## config.mk

```make
export PLATFORM = ihp-sg13g2
export DESIGN_NAME = alu_pipe
export DESIGN_NICKNAME = d
export VERILOG_FILES = /design/src/rtl/alu_pipe.sv
export SDC_FILE = /design/constraint.sdc
export NUM_CORES = 1
export LEC_CHECK = 0
export BUFFER_PORTS_ARGS = -buffer_cell sg13g2_buf_4
export CAP_MARGIN = 20
export CORE_MARGIN = 20
export CORE_UTILIZATION = 60
export CTS_CLUSTER_DIAMETER = 40
export DETAILED_ROUTE_END_ITERATION = 12
export GPL_ROUTABILITY_DRIVEN = 0
export PLACE_DENSITY = 0.78
export SYNTH_ARGS = -nofsm -noshare
export SYNTH_HDL_FRONTEND = slang
export SYNTH_SLANG_ARGS = --single-unit
export TNS_END_PERCENT = 50
```

## constraint.sdc

```tcl
create_clock -name clk -period 6.64 [get_ports clk]
set_input_delay 1.328 -clock clk [delete_from_list [all_inputs] [get_ports clk]]
set_output_delay 1.328 -clock clk [all_outputs]
set_load 0.1 [all_outputs]
```

## src/rtl/alu_pipe.sv

```systemverilog
`default_nettype none
// +----------------------------------------------------------------------------+
// | alu_pipe : registered ALU, valid/ready in and out, persistent {V,N,Z}       |
// | Optional iterative multiplier on opcode 1100 when ALU_PIPE_MUL_EN is defined|
// | Rev 1.0                                                                     |
// +----------------------------------------------------------------------------+
module alu_pipe #(
  parameter int WIDTH = 16,
  parameter int SHW   = $clog2(WIDTH)
) (
  input  logic             clk,
  input  logic             rst,
  input  logic             in_valid,
  output logic             in_ready,
  input  logic [3:0]       opcode,
  input  logic [WIDTH-1:0] operand1,
  input  logic [WIDTH-1:0] operand2,
  output logic             out_valid,
  input  logic             out_ready,
  output logic [WIDTH-1:0] alu_out,
  output logic             out_err,
  output logic [2:0]       flags
);

  localparam logic [3:0] c_OP_ADD    = 4'b0000;
  localparam logic [3:0] c_OP_SUB    = 4'b0001;
  localparam logic [3:0] c_OP_XOR    = 4'b0010;
  localparam logic [3:0] c_OP_RED    = 4'b0011;
  localparam logic [3:0] c_OP_SLL    = 4'b0100;
  localparam logic [3:0] c_OP_SRA    = 4'b0101;
  localparam logic [3:0] c_OP_ROR    = 4'b0110;
  localparam logic [3:0] c_OP_PADDSB = 4'b0111;
  localparam logic [3:0] c_OP_LW     = 4'b1000;
  localparam logic [3:0] c_OP_SW     = 4'b1001;
  localparam logic [3:0] c_OP_LLB    = 4'b1010;
  localparam logic [3:0] c_OP_LHB    = 4'b1011;
  localparam logic [3:0] c_OP_MUL    = 4'b1100;

  localparam logic [WIDTH-1:0] c_SMAX = {1'b0, {(WIDTH-1){1'b1}}};
  localparam logic [WIDTH-1:0] c_SMIN = {1'b1, {(WIDTH-1){1'b0}}};
  localparam int c_NB = WIDTH / 8;
  localparam int c_RW = 8 + $clog2(2 * c_NB);

  logic             r_out_valid, r_err;
  logic [WIDTH-1:0] r_out;
  logic [2:0]       r_flags;

  logic             w_accept, w_is_mul, w_mul_done;
  logic [WIDTH-1:0] w_mul_res;
  logic [WIDTH-1:0] w_add, w_sub, w_add_sat, w_sub_sat, w_addr;
  logic             w_add_ov, w_sub_ov;
  logic [SHW-1:0]   w_shamt;
  logic [WIDTH-1:0] w_sll, w_sra, w_ror, w_paddsb, w_llb, w_lhb, w_red_ext;
  logic [2*WIDTH-1:0] w_ror2;
  logic signed [c_RW-1:0] w_red;

  logic [WIDTH-1:0] w_res, w_ld_res;
  logic             w_err, w_v, w_upd_z, w_upd_n, w_upd_v;
  logic             w_load, w_ld_err, w_ld_v, w_ld_upd_z, w_ld_upd_n, w_ld_upd_v;

  assign w_accept = in_valid & in_ready;

  // Saturating add/sub: overflow clamps toward the sign of operand1
  assign w_add     = operand1 + operand2;
  assign w_sub     = operand1 - operand2;
  assign w_add_ov  = (operand1[WIDTH-1] == operand2[WIDTH-1]) && (w_add[WIDTH-1] != operand1[WIDTH-1]);
  assign w_sub_ov  = (operand1[WIDTH-1] != operand2[WIDTH-1]) && (w_sub[WIDTH-1] != operand1[WIDTH-1]);
  assign w_add_sat = w_add_ov ? (operand1[WIDTH-1] ? c_SMIN : c_SMAX) : w_add;
  assign w_sub_sat = w_sub_ov ? (operand1[WIDTH-1] ? c_SMIN : c_SMAX) : w_sub;

  assign w_shamt = operand2[SHW-1:0];
  assign w_sll   = operand1 << w_shamt;
  assign w_sra   = WIDTH'($signed(operand1) >>> w_shamt);
  assign w_ror2  = {operand1, operand1} >> w_shamt;
  assign w_ror   = w_ror2[WIDTH-1:0];
  assign w_addr  = {operand1[WIDTH-1:1], 1'b0} + {operand2[WIDTH-2:0], 1'b0};

  for (genvar g = 0; g < WIDTH / 4; g++) begin : g_paddsb
    logic [3:0] w_a, w_b, w_s;
    logic       w_ov;
    assign w_a  = operand1[4*g +: 4];
    assign w_b  = operand2[4*g +: 4];
    assign w_s  = w_a + w_b;
    assign w_ov = (w_a[3] == w_b[3]) && (w_s[3] != w_a[3]);
    assign w_paddsb[4*g +: 4] = w_ov ? (w_a[3] ? 4'h8 : 4'h7) : w_s;
  end

  always_comb begin
    w_red = '0;
    for (int i = 0; i < c_NB; i++) begin
      w_red = w_red + c_RW'($signed(operand1[8*i +: 8])) + c_RW'($signed(operand2[8*i +: 8]));
    end
  end
  assign w_red_ext = WIDTH'(w_red);

  always_comb begin
    w_llb      = operand1;
    w_llb[7:0] = operand2[7:0];
  end

  if (WIDTH >= 16) begin : g_lhb_wide
    always_comb begin
      w_lhb       = operand1;
      w_lhb[15:8] = operand2[7:0];
    end
  end else begin : g_lhb_narrow
    assign w_lhb = operand1;
  end

  always_comb begin
    w_res   = '0;
    w_err   = 1'b0;
    w_v     = 1'b0;
    w_upd_z = 1'b0;
    w_upd_n = 1'b0;
    w_upd_v = 1'b0;
    case (opcode)
      c_OP_ADD:    begin w_res = w_add_sat; w_v = w_add_ov; w_upd_z = 1'b1; w_upd_n = 1'b1; w_upd_v = 1'b1; end
      c_OP_SUB:    begin w_res = w_sub_sat; w_v = w_sub_ov; w_upd_z = 1'b1; w_upd_n = 1'b1; w_upd_v = 1'b1; end
      c_OP_XOR:    begin w_res = operand1 ^ operand2; w_upd_z = 1'b1; end
      c_OP_RED:    w_res = w_red_ext;
      c_OP_SLL:    begin w_res = w_sll; w_upd_z = 1'b1; end
      c_OP_SRA:    begin w_res = w_sra; w_upd_z = 1'b1; end
      c_OP_ROR:    begin w_res = w_ror; w_upd_z = 1'b1; end
      c_OP_PADDSB: w_res = w_paddsb;
      c_OP_LW,
      c_OP_SW:     w_res = w_addr;
      c_OP_LLB:    w_res = w_llb;
      c_OP_LHB:    w_res = w_lhb;
      default:     w_err = 1'b1;
    endcase
  end

`ifdef ALU_PIPE_MUL_EN
  localparam logic c_IDLE = 1'b0;
  localparam logic c_BUSY = 1'b1;
  localparam int   c_CW   = $clog2(WIDTH);

  logic             r_state, w_state_nxt;
  logic [WIDTH-1:0] r_mcand, r_mplier, r_acc;
  logic [c_CW-1:0]  r_cnt;

  assign w_is_mul   = (opcode == c_OP_MUL);
  assign w_mul_res  = r_acc + (r_mplier[0] ? r_mcand : '0);
  assign w_mul_done = (r_state == c_BUSY) && (r_cnt == c_CW'(WIDTH - 1));

  always_ff @(posedge clk or negedge rst) begin
    if (!rst) r_state <= c_IDLE;
    else      r_state <= w_state_nxt;
  end

  always_comb begin
    w_state_nxt = r_state;
    case (r_state)
      c_IDLE:  if (w_accept && w_is_mul) w_state_nxt = c_BUSY;
      c_BUSY:  if (w_mul_done) w_state_nxt = c_IDLE;
      default: w_state_nxt = c_IDLE;
    endcase
  end

  always_comb begin
    in_ready = (r_state == c_IDLE) && (!r_out_valid || out_ready);
  end

  // Shift-add: multiplicand moves left, multiplier right, one bit per cycle
  always_ff @(posedge clk or negedge rst) begin
    if (!rst) begin
      r_mcand  <= '0;
      r_mplier <= '0;
      r_acc    <= '0;
      r_cnt    <= '0;
    end else if (w_accept && w_is_mul) begin
      r_mcand  <= operand1;
      r_mplier <= operand2;
      r_acc    <= '0;
      r_cnt    <= '0;
    end else if (r_state == c_BUSY) begin
      r_mcand  <= r_mcand << 1;
      r_mplier <= r_mplier >> 1;
      r_acc    <= w_mul_res;
      r_cnt    <= r_cnt + 1'b1;
    end
  end
`else
  assign w_is_mul   = 1'b0;
  assign w_mul_done = 1'b0;
  assign w_mul_res  = '0;
  assign in_ready   = !r_out_valid || out_ready;
`endif

  always_comb begin
    w_load     = w_accept && !w_is_mul;
    w_ld_res   = w_res;
    w_ld_err   = w_err;
    w_ld_v     = w_v;
    w_ld_upd_z = w_upd_z;
    w_ld_upd_n = w_upd_n;
    w_ld_upd_v = w_upd_v;
    if (w_mul_done) begin
      w_load     = 1'b1;
      w_ld_res   = w_mul_res;
      w_ld_err   = 1'b0;
      w_ld_v     = 1'b0;
      w_ld_upd_z = 1'b1;
      w_ld_upd_n = 1'b1;
      w_ld_upd_v = 1'b0;
    end
  end

  always_ff @(posedge clk or negedge rst) begin
    if (!rst) begin
      r_out       <= '0;
      r_out_valid <= 1'b0;
      r_err       <= 1'b0;
      r_flags     <= 3'b000;
    end else if (w_load) begin
      r_out       <= w_ld_res;
      r_out_valid <= 1'b1;
      r_err       <= w_ld_err;
      if (w_ld_upd_z) r_flags[0] <= (w_ld_res == '0);
      if (w_ld_upd_n) r_flags[1] <= w_ld_res[WIDTH-1];
      if (w_ld_upd_v) r_flags[2] <= w_ld_v;
    end else if (r_out_valid && out_ready) begin
      r_out_valid <= 1'b0;
    end
  end

  assign alu_out   = r_out;
  assign out_valid = r_out_valid;
  assign out_err   = r_err;
  assign flags     = r_flags;

endmodule
`default_nettype wire

```

==> flow_summary.json, run 1 <==
{
  "vias": 10549,
  "die_w_um": 197,
  "fin_worst_skew_ns": 0.00150,
  "path_max_fanout": 8,
  "max_cap_viol_count": 0,
  "post_cts.repair.setup_buffers": 0,
  "drc": 0,
  "dp_hpwl_um": 37200,
  "ant_nets": 0,
  "layout-area-overhead-vs-synth_pct": 5.09,
  "clk_pin_slew_ns": 0.03,
  "avgRoutedWirePerCell_um": 32.1,
  "grt_max_degree": 9,
  "powerDensity_mw_per_mm2": 60.0,
  "tns_ns": 0,
  "p_leak_nw": 571,
  "tap_cells": 0,
  "drtIter0Drc": 1149,
  "ys_seq_area_share_pct": 6.99,
  "hold_ws_ns": 0.283,
  "crit_path_end_kind": "flip-flop",
  "initial_core_util_pct": 62.4,
  "firstDrtPassIters": 6,
  "antenna_found_initial": 0,
  "yosys_warnings": 1,
  "final_layout_size_suffix_gt1_share_pct": 6.06,
  "fin_area_mm2": 0.0155,
  "drv_slew": 0,
  "ctsHoldBuffers": 0,
  "outcome": "complete, no violations",
  "cts_sinks": 21,
  "grt_pass1_wl_um": 66300,
  "setup_slack_ns": 2.46,
  "max_freq_ghz": 0.239,
  "setup_violations": 0,
  "ys_ff_latch": 21,
  "grt_usage_pct": 14.7,
  "antenna_cells": 0,
  "synth_nets": 1343,
  "max-clock-path-buffers": 2,
  "row_count": 40,
  "dieArea_mm2": 0.0387,
  "cts_resized": 0,
  "avgSynthCellArea_um2": 11.3,
  "layout.nets": 1409,
  "syn_area_mm2": 0.0147,
  "synth_cell_types": 35,
  "worst_pin_slew_ns": 0.768,
  "cts_tree": "built",
  "hold_path.class": "flip-flop to flip-flop",
  "viasPerCell": 7.70,
  "grt_setup_unrepaired": "no",
  "cp.arrival_ns": 4.19,
  "cts_max_level": 2,
  "vdd_drop_max_mv": 2.00,
  "hold_viol": 0,
  "dp_worst_setup_slack_ns": 2.41,
  "required_ns": 6.65,
  "grt_overflow": 0,
  "finalCritPeriodShare_pct": 63.0,
  "ys.flop_type": "dfrbpq_1",
  "ioPinCount": 62,
  "drv_fanout": 0,
  "coreArea_mm2": 0.0236,
  "grt_pass1_vias": 9729,
  "maxSlewHeadroom_pct": 69.4,
  "cts_root_buf": "buf_8",
  "io_buffers": 61,
  "clk_latency_ns": 0.14,
  "fin_crit_ns": 4.18,
  "wirelength_um": 43900,
  "die_y_um": 197,
  "path_class": "input port to flip-flop",
  "syn_inst": 1303,
  "placed_area_mm2": 0.0153,
  "cts-buffers-inserted": 5,
  "worst_setup_path_start_kind": "input port"
}
-- state kept, by name, summed over array words and instances, names as in the netlist --
| signal | cells |
|---|---|
| out_err | 1 |
| flags | 3 |
| alu_out | 16 |
| out_valid | 1 |
-- path summary, 6_finish.rpt --
check / startpoint / endpoint / slack [ns] / cells after the start
max: operand2[0] / flags[0] / 2.46 / 18
min: out_err / out_err / 0.28 / 2
max reg2reg: out_valid / alu_out[4] / 5.40 / 6
min reg2reg: out_err / out_err / 0.28 / 2
max in group asynchronous: rst / flags[0] / 4.97 / 2
min in group asynchronous: rst / alu_out[11] / 1.39 / 1
-- synthesized netlist by cell type, types with 37 or more instances --
master	instances	area share, %
and2_1	40	2.5
nand3_1	56	3.5
nand2_1	124	6.1
o21ai_1	141	8.7
buf_1	96	4.7
a22oi_1	37	2.7
nor3_1	46	2.8
xnor2_1	72	7.1
mux2_1	67	8.3
nor2_1	103	5.1
a21oi_1	95	5.9
a221oi_1	66	6.5
-- cells by family after synthesis --
kind of cell | count (synthesis) | share of synthesized area, %
compound gates | 375 | 26.9
xor+xnor | 102 | 10.1
buf+inv | 179 | 10.2
flops | 21 | 6.99
mux | 84 | 12.7
simple gates | 542 | 33.2
-- cells in the final DEF (no fill, tap or decap), types with 4 or more instances in the layout --
master	count
nor4_2	8
nand2b_1	28
a21o_1	32
mux4_1	17
a21oi_2	4
or4_1	5
and4_1	8
and3_1	8
or2_1	24
nand4_1	30
a221oi_1	66
buf_1	144
a22oi_1	37
nand2_1	124
xnor2_1	72
and2_1	40
buf_8	5
nor3_1	46
nor2_1	103
buf_4	61
nor4_1	12
o21ai_1	141
inv_1	36
dfrbpq_1	21
a21oi_1	95
mux2_1	67
nand3_1	56
or3_1	17
xor2_1	30
nand3b_1	5
nor2b_1	23
-- per-layer routing --
layer	vias up	wire, um	global-route usage, %
Metal1	4857	-	-
Metal3	847	20300	24.4
Metal2	4794	17600	33.4
Metal4	51	5340	1.60
Metal5	-	711	0.530
-- power by group --
group | total [mW] | switching, mW | internal [mW]
Combinational | 0.624 | 0.405 | 0.219
Sequential | 0.215 | 0.00895 | 0.206
Clock | 0.0890 | 0.0319 | 0.0568
-- stage by stage --
stage,utilization (%),cells,power (mW)
after floorplan,-,1303,0.666
after CTS,65.6,1370,0.913
after global routing,65.6,1370,0.974
after detailed placement,65.0,1362,0.822
after global placement,65.0,1362,0.815
final,65.6,1370,0.928
-- critical path: stages --
cell and delay (ns):
buf_4 0.07, buf_1 0.15, buf_1 0.16, buf_1 0.20, buf_1 0.18, buf_1 0.21
mux2_1 0.24, mux4_1 0.22, a221oi_1 0.14, a21o_1 0.13, nand4_1 0.16, nor4_1 0.19
o21ai_1 0.08, a221oi_1 0.13, nand4_1 0.19, nor4_2 0.17, nand4_1 0.13, o21ai_1 0.10
-- final cells by class --
cell class | count | area (um2)
Fill cell | 1346 | 8120
Timing Repair Buffer | 205 | 1930
Clock buffer | 5 | 118
Multi-Input combinational cell | 1103 | 12200
Inverter | 33 | 180
Sequential cell | 21 | 1030
Clock inverter | 3 | 16.3
Power figures use the tool's default switching activity.
==> run 2, diff against run 1 <==
--- a/config.mk
+++ b/config.mk
@@ -5,6 +5,7 @@
 export SDC_FILE = /design/constraint.sdc
 export NUM_CORES = 1
 export LEC_CHECK = 0
+export ABC_AREA = 1
 export BUFFER_PORTS_ARGS = -buffer_cell sg13g2_buf_4
 export CAP_MARGIN = 20
 export CORE_MARGIN = 20
@@ -12,7 +13,7 @@
 export CTS_CLUSTER_DIAMETER = 40
 export DETAILED_ROUTE_END_ITERATION = 12
 export GPL_ROUTABILITY_DRIVEN = 0
-export PLACE_DENSITY = 0.78
+export PLACE_DENSITY = 0.79
 export SYNTH_ARGS = -nofsm -noshare
 export SYNTH_HDL_FRONTEND = slang
 export SYNTH_SLANG_ARGS = --single-unit
==> constraint.sdc (replaced) <==
create_clock -name clk -period 4.36 [get_ports clk]
set_input_delay 0.872 -clock clk [delete_from_list [all_inputs] [get_ports clk]]
set_output_delay 0.872 -clock clk [all_outputs]
set_load 0.1 [all_outputs]
==> run 2 against run 1 <==
Net effect:
- register-to-register slack worse by 2.5 ns
- via count shrank 27%
- design area down 25%
- clock power fell by 1%
- routed wire length decreased by 30%
- area after synthesis is 26% lower
- sequential share of layout area up 2.2 points
- combinational power up 18%
- critical endpoint unchanged
==> flow_summary.json, run 2 <==
{
  "outcome": "complete, no violations",
  "cts_root_buf": "buf_4",
  "required_ns": 4.43,
  "ys_seq_area_share_pct": 9.49,
  "drv_slew": 0,
  "grt_usage_pct": 13.4,
  "synth_cell_types": 34,
  "grt_setup_unrepaired": "no",
  "worst_pin_slew_ns": 0.584,
  "synth.most_common_cell": "nand2_1",
  "route.metal3.wl_um": 15100,
  "ys_ff_latch": 21,
  "yosysTopAreaCellShare_pct": 17.6,
  "tns_ns": 0,
  "coreArea_mm2": 0.0172,
  "max_freq_ghz": 0.288,
  "drc": 0,
  "ioPinCount": 62,
  "yosys_warnings": 1,
  "drv_fanout": 0,
  "path_class": "input port to flip-flop",
  "powerDensity_mw_per_mm2": 99.2,
  "cts-buffers-inserted": 5,
  "hold_viol": 0,
  "syn_area_mm2": 0.0108,
  "drt-metal2-wl_um": 13100,
  "ctsHoldBuffers": 0,
  "largest_reg_flops": 16,
  "final_layout_size_suffix_gt1_share_pct": 11.6,
  "grt_overflow": 0,
  "finalCritPeriodShare_pct": 79.5,
  "drtIter0Drc": 569,
  "fin_worst_skew_ns": 0.00189,
  "max-clock-path-buffers": 2,
  "ys.flop_type": "dfrbpq_1",
  "synth_nets": 1161,
  "register_area_mm2": 0.00103,
  "cts_tree": "built",
  "hold_path.class": "flip-flop to flip-flop",
  "reg2reg_slack_ns": 2.94,
  "clk_pin_slew_ns": 0.04,
  "layout-area-overhead-vs-synth_pct": 6.90,
  "post_cts.repair.setup_buffers": 0,
  "path_max_fanout": 8,
  "crit_path_end_kind": "flip-flop",
  "whs_path_depth": 2,
  "fin_area_mm2": 0.0116,
  "row_count": 34,
  "netlist_top_cells_count": "263 x nand2_1, 120 x inv_1, 111 x a21oi_1, 107 x nor2_1, 82 x o21ai_1",
  "tap_cells": 0,
  "grt_pass1_wl_um": 47500,
  "route.metal4.wl_um": 2520,
  "layout.nets": 1224,
  "multi_input_area_mm2": 0.00846,
  "die_w_um": 174,
  "r2r-end": "alu_out[2]",
  "viasPerCell": 6.50,
  "fin_crit_ns": 3.47,
  "p_leak_nw": 390,
  "fill_cells": 1058,
  "avgRoutedWirePerCell_um": 26.1,
  "avgSynthCellArea_um2": 9.67,
  "max_cap_viol_count": 0,
  "synth_area_leaders": "nand2_1 18%, dfrbpq_1 9.5%, a21oi_1 9.3%",
  "antenna_found_initial": 0,
  "die_y_um": 174,
  "worstRegToRegCells": 7,
  "cp.arrival_ns": 3.54,
  "firstDrtPassIters": 5,
  "initial_core_util_pct": 63.0,
  "timing.rr.start": "out_valid",
  "grt_pass1_vias": 7346,
  "yosysTopAreaCell": "nand2_1",
  "worstHoldStart": "flags[2]",
  "maxSlewHeadroom_pct": 76.7,
  "hold_ws_ns": 0.295,
  "antenna_cells": 0,
  "cts_sinks": 21,
  "setup_violations": 0,
  "vdd_drop_max_mv": 1.33,
  "final_common_cell": "nand2_1",
  "clk_latency_ns": 0.19,
  "min_to": "flags[2]",
  "io_buffers": 61,
  "cts_resized": 0,
  "placed_area_mm2": 0.0115,
  "wirelength_um": 30900,
  "dp_hpwl_um": 26500,
  "cts_max_level": 2,
  "grt_max_degree": 9,
  "ant_nets": 0,
  "dieArea_mm2": 0.0304,
  "vias": 7700,
  "worst_setup_path_start_kind": "input port",
  "most-common-layout-cells": "263 x nand2_1, 123 x inv_1, 111 x a21oi_1",
  "syn_inst": 1121
}
-- run 2: power by group --
group          switching [mW]  internal [mW]  total, mW
Combinational           0.495          0.242      0.737
Clock                  0.0433         0.0443     0.0879
Sequential             0.0143          0.311      0.326
Total                   0.552          0.597       1.15
-- run 2: kinds of logic after synthesis --
group	synth area share (%)
and+or+nand+nor	45.2
AOI/OAI and AO/OA	20.7
buffers and inverters	12.5
xor gates and xnor gates	8.97
DFF	9.49
muxes	3.18
-- run 2: final cells by class --
class	instances	share of cell area, %
Timing Repair Buffer	118	11.2
Multi-Input combinational cell	912	73.0
Inverter	126	6.14
Clock inverter	3	0.141
Clock buffer	5	0.626
Sequential cell	21	8.88
-- run 2: per-stage QoR --
stage | worst slack (ns) | util, % | std cells | power [mW]
6_report | 0.894 | 67.3 | 1185 | 1.15
5_1_grt | 0.597 | 67.3 | 1185 | 1.21
4_1_cts | 0.995 | 67.3 | 1185 | 1.14
3_5_place_dp | 0.808 | 66.8 | 1177 | 1.05
3_3_place_gp | 0.849 | 66.8 | 1177 | 1.04
2_1_floorplan | 1.50 | - | 1121 | 0.864
-- run 2: worst max-delay path by stage --
stage	endpoint	cells past startpoint	slack, ns	start
floorplan	flags[0]	30	1.50	operand2[1]
global placement	flags[0]	26	0.85	operand2[0]
detailed placement	flags[0]	26	0.81	operand2[0]
CTS	flags[0]	26	0.99	operand2[0]
global route	flags[0]	26	0.60	operand2[0]
finish	flags[0]	26	0.89	operand2[0]
-- run 2: routing by layer --
| metal | global-route usage, % | part of all wire, % |
|---|---|---|
| Metal5 | 0 | 0.36 |
| Metal3 | 23.5 | 49 |
| Metal2 | 30.4 | 43 |
| Metal4 | 0.339 | 8.2 |
-- run 2: worst max-delay path, cell delays in order --
cell and delay, ns:
buf_4 0.07, buf_1 0.14, nand2_1 0.16, o21ai_1 0.21, nand2_1 0.08, nand2_1 0.11
nand2_1 0.09, nand3_1 0.06, nand3_1 0.10, nand3_1 0.10, nand3_1 0.13, nand2_1 0.08
nand2_1 0.09, nand2b_1 0.10, nand3b_1 0.12, nand2b_1 0.08, nand3_1 0.14, nand2b_1 0.12
nand3b_1 0.10, nand3_1 0.05, nand3_1 0.16, nor2_1 0.10, nand3_1 0.12, nor2_2 0.07
nand2_2 0.05, nand2_2 0.03
